==> src/rtl/ldm_scan_ctrl.sv <==
// LED dot-matrix row-scan controller: fetches a row from the frame buffer,
// shifts it out MSB first, latches the row address, then enables the panel for a dwell time.
module ldm_scan_ctrl #(
  parameter int ADDR_W    = 4,
  parameter int ROWS      = 16,
  parameter int COLS      = 16,
  parameter int CLK_HALF  = 1,
  parameter int LAT_CYC   = 1,
  parameter int DWELL_CYC = 8
) (
  input  logic              clk,
  input  logic              rst,
  input  logic              en,
  output logic              rd_en,
  output logic [ADDR_W-1:0] rd_addr,
  input  logic [COLS-1:0]   rd_data,
  output logic              LDM_CLK,
  output logic              LDM_DATA,
  output logic              LDM_LAT,
  output logic              LDM_ADDR_EN,
  output logic [ADDR_W-1:0] LDM_ADDR,
  output logic              LDM_OE,
  output logic              frame_done,
  output logic              busy,
  output logic [2:0]        dbg_state
);

  localparam int MAX_A = (CLK_HALF > LAT_CYC) ? CLK_HALF : LAT_CYC;
  localparam int MAX_C = (MAX_A > DWELL_CYC) ? MAX_A : DWELL_CYC;
  localparam int CW    = (MAX_C > 1) ? $clog2(MAX_C) : 1;
  localparam int BW    = (COLS > 1) ? $clog2(COLS) : 1;

  localparam logic [CW-1:0]     HALF_LAST  = CW'(CLK_HALF - 1);
  localparam logic [CW-1:0]     LAT_LAST   = CW'(LAT_CYC - 1);
  localparam logic [CW-1:0]     DWELL_LAST = CW'(DWELL_CYC - 1);
  localparam logic [BW-1:0]     BIT_LAST   = BW'(COLS - 1);
  localparam logic [ADDR_W-1:0] ROW_LAST   = ADDR_W'(ROWS - 1);

  typedef enum logic [2:0] {
    S_IDLE  = 3'd0,
    S_FETCH = 3'd1,
    S_LOAD  = 3'd2,
    S_SHIFT = 3'd3,
    S_LATCH = 3'd4,
    S_DWELL = 3'd5
  } state_t;

  state_t              state_q, state_d;
  logic [ADDR_W-1:0]   row_q, row_d;
  logic [CW-1:0]       cnt_q, cnt_d;
  logic [BW-1:0]       bit_q, bit_d;
  logic [COLS-1:0]     sreg_q, sreg_d;
  logic                rd_en_q, rd_en_d;
  logic [ADDR_W-1:0]   rd_addr_q, rd_addr_d;
  logic                ldm_clk_q, ldm_clk_d;
  logic                ldm_data_q, ldm_data_d;
  logic                ldm_lat_q, ldm_lat_d;
  logic                ldm_addr_en_q, ldm_addr_en_d;
  logic [ADDR_W-1:0]   ldm_addr_q, ldm_addr_d;
  logic                ldm_oe_q, ldm_oe_d;
  logic                frame_done_q, frame_done_d;
  logic                busy_q, busy_d;

  // Control path: next state and counters. cnt is shared by the half-period,
  // latch and dwell timers since only one of them runs at a time.
  always_comb begin
    state_d    = state_q;
    row_d      = row_q;
    cnt_d      = cnt_q;
    bit_d      = bit_q;
    sreg_d     = sreg_q;
    ldm_clk_d  = ldm_clk_q;
    ldm_data_d = ldm_data_q;
    ldm_addr_d = ldm_addr_q;
    case (state_q)
      S_IDLE: begin
        if (en) state_d = S_FETCH;
      end
      S_FETCH: begin
        state_d = S_LOAD;
      end
      S_LOAD: begin
        state_d    = S_SHIFT;
        sreg_d     = rd_data;
        bit_d      = BIT_LAST;
        cnt_d      = '0;
        ldm_clk_d  = 1'b0;
        ldm_data_d = rd_data[COLS-1];
      end
      S_SHIFT: begin
        if (cnt_q == HALF_LAST) begin
          cnt_d = '0;
          if (!ldm_clk_q) begin
            ldm_clk_d = 1'b1;
          end else if (bit_q == '0) begin
            state_d    = S_LATCH;
            ldm_clk_d  = 1'b0;
            ldm_data_d = 1'b0;
            ldm_addr_d = row_q;
          end else begin
            // Data only advances on the falling edge of the panel clock.
            bit_d      = bit_q - BW'(1);
            sreg_d     = sreg_q << 1;
            ldm_clk_d  = 1'b0;
            ldm_data_d = sreg_d[COLS-1];
          end
        end else begin
          cnt_d = cnt_q + CW'(1);
        end
      end
      S_LATCH: begin
        if (cnt_q == LAT_LAST) begin
          cnt_d   = '0;
          state_d = S_DWELL;
        end else begin
          cnt_d = cnt_q + CW'(1);
        end
      end
      S_DWELL: begin
        if (cnt_q == DWELL_LAST) begin
          cnt_d   = '0;
          row_d   = (row_q == ROW_LAST) ? '0 : row_q + ADDR_W'(1);
          state_d = en ? S_FETCH : S_IDLE;
        end else begin
          cnt_d = cnt_q + CW'(1);
        end
      end
      default: begin
        state_d = S_IDLE;
      end
    endcase
  end

  // Output strobes are decoded from the next state so every pin is a flop.
  always_comb begin
    rd_en_d       = (state_d == S_FETCH);
    rd_addr_d     = (state_d == S_FETCH) ? row_d : rd_addr_q;
    ldm_lat_d     = (state_d == S_LATCH);
    ldm_addr_en_d = (state_d == S_LATCH);
    ldm_oe_d      = (state_d == S_DWELL);
    busy_d        = (state_d != S_IDLE);
    frame_done_d  = (state_d == S_DWELL) && (cnt_d == DWELL_LAST) && (row_q == ROW_LAST);
  end

  always_ff @(posedge clk) begin
    if (rst) begin
      state_q       <= S_IDLE;
      row_q         <= '0;
      cnt_q         <= '0;
      bit_q         <= '0;
      sreg_q        <= '0;
      rd_en_q       <= 1'b0;
      rd_addr_q     <= '0;
      ldm_clk_q     <= 1'b0;
      ldm_data_q    <= 1'b0;
      ldm_lat_q     <= 1'b0;
      ldm_addr_en_q <= 1'b0;
      ldm_addr_q    <= '0;
      ldm_oe_q      <= 1'b0;
      frame_done_q  <= 1'b0;
      busy_q        <= 1'b0;
    end else begin
      state_q       <= state_d;
      row_q         <= row_d;
      cnt_q         <= cnt_d;
      bit_q         <= bit_d;
      sreg_q        <= sreg_d;
      rd_en_q       <= rd_en_d;
      rd_addr_q     <= rd_addr_d;
      ldm_clk_q     <= ldm_clk_d;
      ldm_data_q    <= ldm_data_d;
      ldm_lat_q     <= ldm_lat_d;
      ldm_addr_en_q <= ldm_addr_en_d;
      ldm_addr_q    <= ldm_addr_d;
      ldm_oe_q      <= ldm_oe_d;
      frame_done_q  <= frame_done_d;
      busy_q        <= busy_d;
    end
  end

  assign rd_en       = rd_en_q;
  assign rd_addr     = rd_addr_q;
  assign LDM_CLK     = ldm_clk_q;
  assign LDM_DATA    = ldm_data_q;
  assign LDM_LAT     = ldm_lat_q;
  assign LDM_ADDR_EN = ldm_addr_en_q;
  assign LDM_ADDR    = ldm_addr_q;
  assign LDM_OE      = ldm_oe_q;
  assign frame_done  = frame_done_q;
  assign busy        = busy_q;
  assign dbg_state   = state_q;

endmodule

==> config.mk <==
export PLATFORM = asap7
export DESIGN_NAME = ldm_scan_ctrl
export DESIGN_NICKNAME = d
export VERILOG_FILES = /design/src/rtl/ldm_scan_ctrl.sv
export SDC_FILE = /design/constraint.sdc
export NUM_CORES = 1
export LEC_CHECK = 0
export BUFFER_PORTS_ARGS = -buffer_cell BUFx3_ASAP7_75t_R
export CORE_MARGIN = 1
export CORE_UTILIZATION = 45
export CORNER = BC
export DETAILED_ROUTE_END_ITERATION = 10
export PLACE_DENSITY = 0.67
export SYNTH_ARGS = -nofsm -noshare
export SYNTH_HDL_FRONTEND = slang
export SYNTH_SLANG_ARGS = --single-unit
==> constraint.sdc <==
# times in ps, capacitances in fF
create_clock -name clk -period 245 [get_ports clk]
set_input_delay 12.25 -clock clk [delete_from_list [all_inputs] [get_ports clk]]
set_output_delay 12.25 -clock clk [all_outputs]
set_load 2 [all_outputs]
==> results.sh, run 1 <==
export IMPL_drive_gt1_frac=0.308
export IMPL_cts_max_level=2
export IMPL_ys_types=29
export IMPL_grt_use_m4=0.0174
export IMPL_grt_max_degree=31
export IMPL_regArea_sq_um=12.8
export IMPL_yosysMostFrequentCell="AO21x1"
export IMPL_clockBufferDepth=2
export IMPL_power_density_nw_per_um2=15600
export IMPL_hold_path_class="in2reg"
export IMPL_fin_area_sq_um=41.9
export IMPL_reg2reg_slack_ps=32
export IMPL_gr_usage_m3=0.137
export IMPL_drt_iter0_markers=122
export IMPL_vias=2734
export IMPL_critPathCaptureType="flop"
export IMPL_insertion_delay_ps=40
export IMPL_critPathArrivalTime_ps=245
export IMPL_stdcell_count=421
export IMPL_cap_violations=0
export IMPL_yosys_register_bits=44
export IMPL_layout_min_cycle_time_ps=213
export IMPL_synth_top_area_share=0.363
export IMPL_initial_core_util=0.465
export IMPL_postCtsSetupBuffers=0
export IMPL_grt_pass1_vias=2543
export IMPL_yosysSeqAreaShare=0.363
export IMPL_routed_wirelength_um=692
export IMPL_cp_max_fo=10
export IMPL_path_cells="OR4x1 > OA21x2 > OR3x2 > OA211x2 > NOR2x1"
export IMPL_drtAntennaViolNets=0
export IMPL_finalSetupViolCount=0
export IMPL_finalWeightedCongestion=0.546
export IMPL_finalClockSkew_ps=4.29
export IMPL_crit_slowest_cell="DFFHQNx1"
export IMPL_grt_pass1_wl_mm=1.15
export IMPL_synth_warning_count=1
export IMPL_synth_flop_cell="DFFHQNx1"
export IMPL_status="finished clean"
export IMPL_async_flop_share=0
export IMPL_max_slew_worst_pin_slew_ps=81.1
export IMPL_die_w_um=10.9
export IMPL_p_leak_nw=26.8
export IMPL_die_area_sq_um=118
export IMPL_synthTopCellsByArea="DFFHQNx1 (36%), AO21x1 (12%), OR3x1 (8.7%)"
export IMPL_p_total_mw=0.654
export IMPL_cts_sinks=44
export IMPL_routed_wire_length_per_instance_um=1.64
export IMPL_cts_clk_slew_worst_paths_ps=30
export IMPL_synth_cell_area_sq_um=35.4
export IMPL_rows=32
export IMPL_maxSlewViolCount=0
export IMPL_syn_instance_count=306
export IMPL_worstSetupPathType="reg2reg"
export IMPL_rsz0062_at_grt="false"
export IMPL_cp_start_kind="flop"
export IMPL_hpwl_um=457
export IMPL_relSlewSlack=0.747
export IMPL_numCtsBuffers=5
export IMPL_cpLargestDelayFamily="simple AND/OR/NAND/NOR gates"
export IMPL_dpl_cell_count=392
export IMPL_max_vdd_ir_drop_mv=4.84
export IMPL_post_cts_resized=0
export IMPL_nets=375
export IMPL_die_y_um=10.9
export IMPL_coreArea_sq_um=76.0
export IMPL_cts_tree="built"
export IMPL_place_area_sq_um=39.4
export IMPL_num_fill_cells=429
export IMPL_finalCritPeriodShare=0.870
export IMPL_io_pins=38
export IMPL_grt_total_usage=0.0720
export IMPL_crit_required_ps=276
export IMPL_overflow=0
export IMPL_worst_path_buf_inv=0
export IMPL_yosysTopAreaCell="DFFHQNx1"
export IMPL_synthTopCellsByCount="AO21x1 (47), INVx1 (46), DFFHQNx1 (44)"
export IMPL_dr_pass1_iters=2
export IMPL_avgSynthCellArea_sq_um=0.116
export IMPL_hold_violations=0
export IMPL_syn_nets=325
export IMPL_slowest_delay_ps=65
export IMPL_portBuffers=37
export IMPL_finalSetupTns_ps=0
export IMPL_use_m2=0.176
export IMPL_diodes=0
export IMPL_drcViolationCount=0
export IMPL_grt_busiest_layer="M2"
export IMPL_area_growth_pct=18.5
export IMPL_cts_root_buf="BUFx2"
export IMPL_fmax_mhz=4690
export IMPL_ctsHoldBuffers=21
export IMPL_vias_per_cell=6.49
export IMPL_multi_input_area_sq_um=18.6
layout by cell type, fill, tap and decap left out, drive strengths merged:
cell	count
AOI211	2
INV	47
AO21	47
XOR2	3
NOR2	7
AND3	9
OR2	2
AO32	3
NAND2	25
XNOR2	1
BUF	74
OR4	5
OA21	5
AOI221	1
AND4	18
OAI21	1
DFFHQN	44
AOI21	2
NAND3	1
NOR3	2
OA211	10
OR3	36
AND2	12
stage by stage:
step	hold WS, ps	setup slack [ps]	util
after CTS	7.50	31.9	0.551
after global placement	28.8	36.1	0.518
final	9.26	31.8	0.551
after global routing	7.33	26.6	0.551
after floorplan	17.4	52.9	-
after detailed placement	29.0	34.0	0.518
registers in the layout, summed over array words and instances (netlist names):
name,cells
bit_q,4
frame_done,1
dbg_state,3
rd_en,1
LDM_DATA,1
LDM_ADDR,4
LDM_ADDR_EN,1
sreg_q,15
rd_addr,4
cnt_q,3
row_q,4
LDM_CLK,1
busy,1
LDM_OE,1
layer usage:
metal / wire, um / vias up
M1: - / 1131
M2: 300 / 1432
M3: 322 / 143
M4: 46 / 28
M5: 23 / 0
M6: 0 / 0
M7: 0 / -
logic make-up after synthesis:
group	Yosys count	synth area share
AO/OA/AOI/OAI	71	0.199
XOR/XNOR	4	0.0185
AND/OR/NAND/NOR	117	0.307
flip-flops	44	0.363
buffers and inverters	70	0.112
worst paths after layout:
check,start,to,cells after the start
hold reg to reg,LDM_DATA,LDM_DATA,1
hold / removal,rd_data[0],sreg_q[0],4
setup / recovery,cnt_q[0],dbg_state[0],5
setup reg to reg,cnt_q[0],dbg_state[0],5
tightest hold or removal path, cell delays in order:
cell	delay [ps]
BUFx2	11
BUFx3	11
BUFx2	12
AO32x1	15
power by group:
part,total (mW),switching (mW),internal (mW)
clock network,0.189,0.0918,0.0970
logic,0.158,0.0787,0.0795
registers,0.307,0.0122,0.295
total,0.654,0.183,0.471
layout make-up:
| cell class | count | area share |
|---|---|---|
| clock buffers | 8 | 0.0237 |
| inverters | 47 | 0.0494 |
| well taps | 64 | 0.0445 |
| flip-flops and latches | 44 | 0.306 |
| multi-input cells | 192 | 0.443 |
| repair buffers | 66 | 0.133 |
No activity file was read; power rests on OpenSTA's default activity.
==> run 2, diff against run 1 <==
Clock period 245 ps to 270 ps, I/O delays scaled along.
==> results.sh, run 2 (synthesized netlist as in run 1, its figures left out) <==
export IMPL_area_growth_pct=18.7
export IMPL_cpLargestDelayFamily="simple AND/OR/NAND/NOR gates"
export IMPL_stdcell_count=422
export IMPL_hold_violations=0
export IMPL_die_y_um=10.9
export IMPL_grt_pass1_vias=2498
export IMPL_drcViolationCount=0
export IMPL_post_cts_resized=0
export IMPL_worstHoldStart="rd_data[0]"
export IMPL_max_slew_worst_pin_slew_ps=81.0
export IMPL_final_common_cell="AO21x1"
export IMPL_maxSlewViolCount=0
export IMPL_numCtsBuffers=5
export IMPL_cts_sinks=44
export IMPL_finalSetupViolCount=0
export IMPL_regToRegStartpoint="cnt_q[0]"
export IMPL_routed_wirelength_um=681
export IMPL_cp_start_kind="flop"
export IMPL_finalSetupTns_ps=0
export IMPL_crit_required_ps=303
export IMPL_dr_pass1_iters=4
export IMPL_path_cells="OR4x1 > OA21x2 > OR3x2 > OA211x2 > AOI21x1"
export IMPL_slowest_delay_ps=65
export IMPL_hpwl_um=455
export IMPL_cts_root_buf="BUFx2"
export IMPL_vias=2772
export IMPL_drt_iter0_markers=75
export IMPL_largest_reg_flops=15
export IMPL_die_area_sq_um=118
export IMPL_insertion_delay_ps=42
export IMPL_drive_gt1_frac=0.310
export IMPL_postCtsSetupBuffers=0
export IMPL_r2r_cells=5
export IMPL_status="finished clean"
export IMPL_critPathCaptureType="flop"
export IMPL_top_register="sreg_q"
export IMPL_cap_violations=0
export IMPL_coreArea_sq_um=76.0
export IMPL_routed_wire_length_per_instance_um=1.61
export IMPL_io_pins=38
export IMPL_worst_path_buf_inv=0
export IMPL_worstSetupPathType="reg2reg"
export IMPL_hold_path_class="in2reg"
export IMPL_vias_per_cell=6.57
export IMPL_cts_clk_slew_worst_paths_ps=31
export IMPL_finalWeightedCongestion=0.541
export IMPL_cts_tree="built"
export IMPL_power_density_nw_per_um2=14500
export IMPL_p_leak_nw=26.9
export IMPL_relSlewSlack=0.747
export IMPL_finalClockSkew_ps=4.66
export IMPL_cts_max_level=2
export IMPL_fmax_mhz=4680
export IMPL_portBuffers=37
export IMPL_hold_end="sreg_q[0]"
export IMPL_critPathArrivalTime_ps=247
export IMPL_initial_core_util=0.465
export IMPL_dpl_cell_count=393
export IMPL_overflow=0
export IMPL_die_w_um=10.9
export IMPL_finalCritPeriodShare=0.791
export IMPL_r2r_end="busy"
export IMPL_crit_slowest_cell="DFFHQNx1"
export IMPL_rsz0062_at_grt="false"
export IMPL_ctsHoldBuffers=19
export IMPL_nets=376
export IMPL_grt_total_usage=0.0718
export IMPL_cp_max_fo=10
export IMPL_reg2reg_slack_ps=56
export IMPL_num_fill_cells=397
export IMPL_grt_max_degree=31
export IMPL_layout_common_cells="AO21x1 (47), INVx1 (46), BUFx3 (46)"
export IMPL_hold_path_depth=4
export IMPL_clockBufferDepth=2
export IMPL_layout_min_cycle_time_ps=214
export IMPL_rows=32
export IMPL_diodes=0
export IMPL_drtAntennaViolNets=0
export IMPL_max_vdd_ir_drop_mv=7.27
export IMPL_grt_pass1_wl_mm=1.14
[run 2: cell types whose count changed in the layout (fill, tap and decap cells not counted), sizes merged]
| cell | change |
|---|---|
| INV | +1 |
[run 2: metrics by stage]
stage               instance area (sq um)   util  setup slack (ps)  total power, mW  hold WS [ps]
floorplan                            35.4      -              77.9            0.401          18.7
global placement                     39.4  0.518              60.8            0.423          30.2
detailed placement                   39.4  0.518              58.7            0.424          30.4
CTS                                  41.9  0.550              56.4            0.610        0.0567
global route                         42.0  0.552              51.7            0.624          7.59
finish                               42.0  0.552              56.3            0.609          9.23
[run 2: worst min-delay path: cells and delay by family]
family,cells,cell delay [ps]
compound gates,1,15
buf+inv,3,34
[run 2: worst max-delay path by stage]
| stage | startpoint | to | slack (ps) | depth (start not counted) |
|---|---|---|---|---|
| floorplan | cnt_q[0] | dbg_state[0] | 78 | 6 |
| global placement | cnt_q[0] | dbg_state[0] | 61 | 5 |
| detailed placement | cnt_q[0] | dbg_state[0] | 59 | 5 |
| CTS | cnt_q[0] | busy | 56 | 5 |
| global route | cnt_q[0] | busy | 52 | 5 |
| finish | cnt_q[0] | busy | 56 | 5 |
[run 2: per-layer routing]
metal  routed length, um  vias up  GRT usage
M4                    43       30     0.0187
M7                     0        -          0
M1                     -     1133          -
M2                   295     1462      0.176
M5                    22        0     0.0226
M3                   319      147      0.133
M6                     0        0          0
[run 2: cell type report]
type / instances / area, sq um / area share
Multi-Input combinational cell: 192 / 18.6 / 0.442
Sequential cell: 44 / 12.8 / 0.305
Timing Repair Buffer: 67 / 5.55 / 0.132
Inverter: 47 / 2.07 / 0.0493
Tap cell: 64 / 1.87 / 0.0444
Clock buffer: 7 / 1.04 / 0.0246
Clock inverter: 1 / 0.0729 / 0.00174
[run 2: power breakdown]
| part | switching [mW] | internal [mW] |
|---|---|---|
| Clock | 0.0858 | 0.102 |
| Sequential | 0.0111 | 0.267 |
| Combinational | 0.0711 | 0.0720 |
| Total | 0.168 | 0.441 |
==> run 3, diff against run 2 <==
Clock period 270 ps to 200 ps, I/O delays scaled along.
==> results.sh, run 3 (synthesized netlist as in run 1, its figures left out) <==
export IMPL_finalSetupTns_ps=0
export IMPL_wl_m4_um=52
export IMPL_power_density_nw_per_um2=18800
export IMPL_ctsHoldBuffers=22
export IMPL_finalCritPeriodShare=0.960
export IMPL_cts_max_level=2
export IMPL_rows=32
export IMPL_dpl_cell_count=397
export IMPL_vias=2834
export IMPL_vias_per_cell=6.64
export IMPL_fin_area_sq_um=42.6
export IMPL_hpwl_um=465
export IMPL_num_fill_cells=450
export IMPL_finalWeightedCongestion=0.535
export IMPL_regToRegStartpoint="cnt_q[0]"
export IMPL_layout_min_cycle_time_ps=192
export IMPL_maxSlewViolCount=0
export IMPL_stdcell_count=427
export IMPL_area_growth_pct=20.4
export IMPL_hold_path_depth=4
export IMPL_drt_iter0_markers=80
export IMPL_insertion_delay_ps=41
export IMPL_routed_wire_length_per_instance_um=1.60
export IMPL_dp_slack_ps=9.49
export IMPL_post_cts_resized=0
export IMPL_hold_end="rd_en"
export IMPL_fmax_mhz=5210
export IMPL_portBuffers=37
export IMPL_cts_sinks=44
export IMPL_clockBufferDepth=2
export IMPL_grt_max_degree=31
export IMPL_postCtsSetupBuffers=0
export IMPL_cp_max_fo=9
export IMPL_top_register="sreg_q"
export IMPL_cts_tree="built"
export IMPL_reg2reg_slack_ps=8
export IMPL_drive_gt1_frac=0.320
export IMPL_layout_common_cells="AO21x1 (47), INVx1 (46), BUFx3 (45)"
export IMPL_max_vdd_ir_drop_mv=5.27
export IMPL_cts_root_buf="BUFx2"
export IMPL_diodes=0
export IMPL_cap_violations=0
export IMPL_cts_clk_slew_worst_paths_ps=31
export IMPL_overflow=0
export IMPL_r2r_cells=6
export IMPL_nets=381
export IMPL_die_w_um=10.9
export IMPL_die_area_sq_um=118
export IMPL_drtAntennaViolNets=0
export IMPL_relSlewSlack=0.826
export IMPL_coreArea_sq_um=76.0
export IMPL_wl_m3_um=312
export IMPL_r2r_end="LDM_ADDR_EN"
export IMPL_multi_input_area_sq_um=18.6
export IMPL_die_y_um=10.9
export IMPL_critPathCaptureType="flop"
export IMPL_hold_path_class="in2reg"
export IMPL_worstSetupPathType="reg2reg"
export IMPL_numCtsBuffers=5
export IMPL_drt_m2_wl_um=295
export IMPL_rsz0062_at_grt="false"
export IMPL_layout_setup_ws_ps=8.04
export IMPL_io_pins=38
export IMPL_grt_pass1_vias=2590
export IMPL_max_slew_worst_pin_slew_ps=55.6
export IMPL_initial_core_util=0.465
export IMPL_crit_required_ps=233
export IMPL_largest_reg_flops=15
export IMPL_hold_violations=0
export IMPL_regArea_sq_um=12.8
export IMPL_finalSetupViolCount=0
export IMPL_status="finished clean"
export IMPL_cp_start_kind="flop"
export IMPL_drcViolationCount=0
export IMPL_dr_pass1_iters=2
export IMPL_p_leak_nw=28.0
export IMPL_grt_total_usage=0.0708
export IMPL_finalClockSkew_ps=4.12
export IMPL_final_common_cell="AO21x1"
export IMPL_worstHoldStart="rst"
export IMPL_place_area_sq_um=40.0
export IMPL_grt_pass1_wl_mm=1.13
export IMPL_critPathArrivalTime_ps=225
export IMPL_routed_wirelength_um=685
run 3: changes by cell type in the layout (fill, tap and decap cells not counted), sizes merged:
cell  delta
BUF      +6
INV      -1
run 3: through the flow:
step	power (mW)	util	hold WS [ps]
6_report	0.801	0.560	5.11
5_1_grt	0.821	0.560	5.36
4_1_cts	0.803	0.560	4.36
3_5_place_dp	0.574	0.526	26.8
3_3_place_gp	0.572	0.526	26.6
2_1_floorplan	0.542	-	15.2
run 3: how the worst max path moves through the flow:
stage / start / end / cells after the start
4_1_cts: cnt_q[0] / LDM_ADDR_EN / 6
5_1_grt: cnt_q[0] / LDM_ADDR_EN / 6
3_5_place_dp: cnt_q[0] / LDM_ADDR_EN / 6
3_3_place_gp: cnt_q[0] / LDM_ADDR_EN / 6
6_report: cnt_q[0] / LDM_ADDR_EN / 6
2_1_floorplan: cnt_q[0] / dbg_state[0] / 6
run 3: area by class of cell:
type,instances,share of cell area
clock buffer,8,0.0233
timing repair buffer,72,0.147
inverter,47,0.0486
multi-input combinational,192,0.436
sequential,44,0.301
tap,64,0.0438
run 3: routing by layer:
metal | share of wire | global-route usage | vias up
M4 | 0.076 | 0.0174 | 30
M6 | 0 | 0 | 0
M5 | 0.035 | 0.0226 | 0
M1 | - | - | 1144
M2 | 0.43 | 0.167 | 1518
M7 | 0 | 0 | -
M3 | 0.46 | 0.137 | 142
run 3: where the power goes:
part / total [mW] / internal (mW) / switching, mW / leakage [nW]
combinational: 0.195 / 0.0988 / 0.0960 / 20.0
sequential: 0.376 / 0.361 / 0.0152 / 7.20
clock: 0.230 / 0.119 / 0.112 / 0.805
run 3: worst max-delay path: stages, from the launching register on:
cell and delay (ps):
DFFHQNx1 46, BUFx6f 18, AND3x1 27, AND4x1 35
NAND2x1 20, NAND2x1 15, AND3x2 21
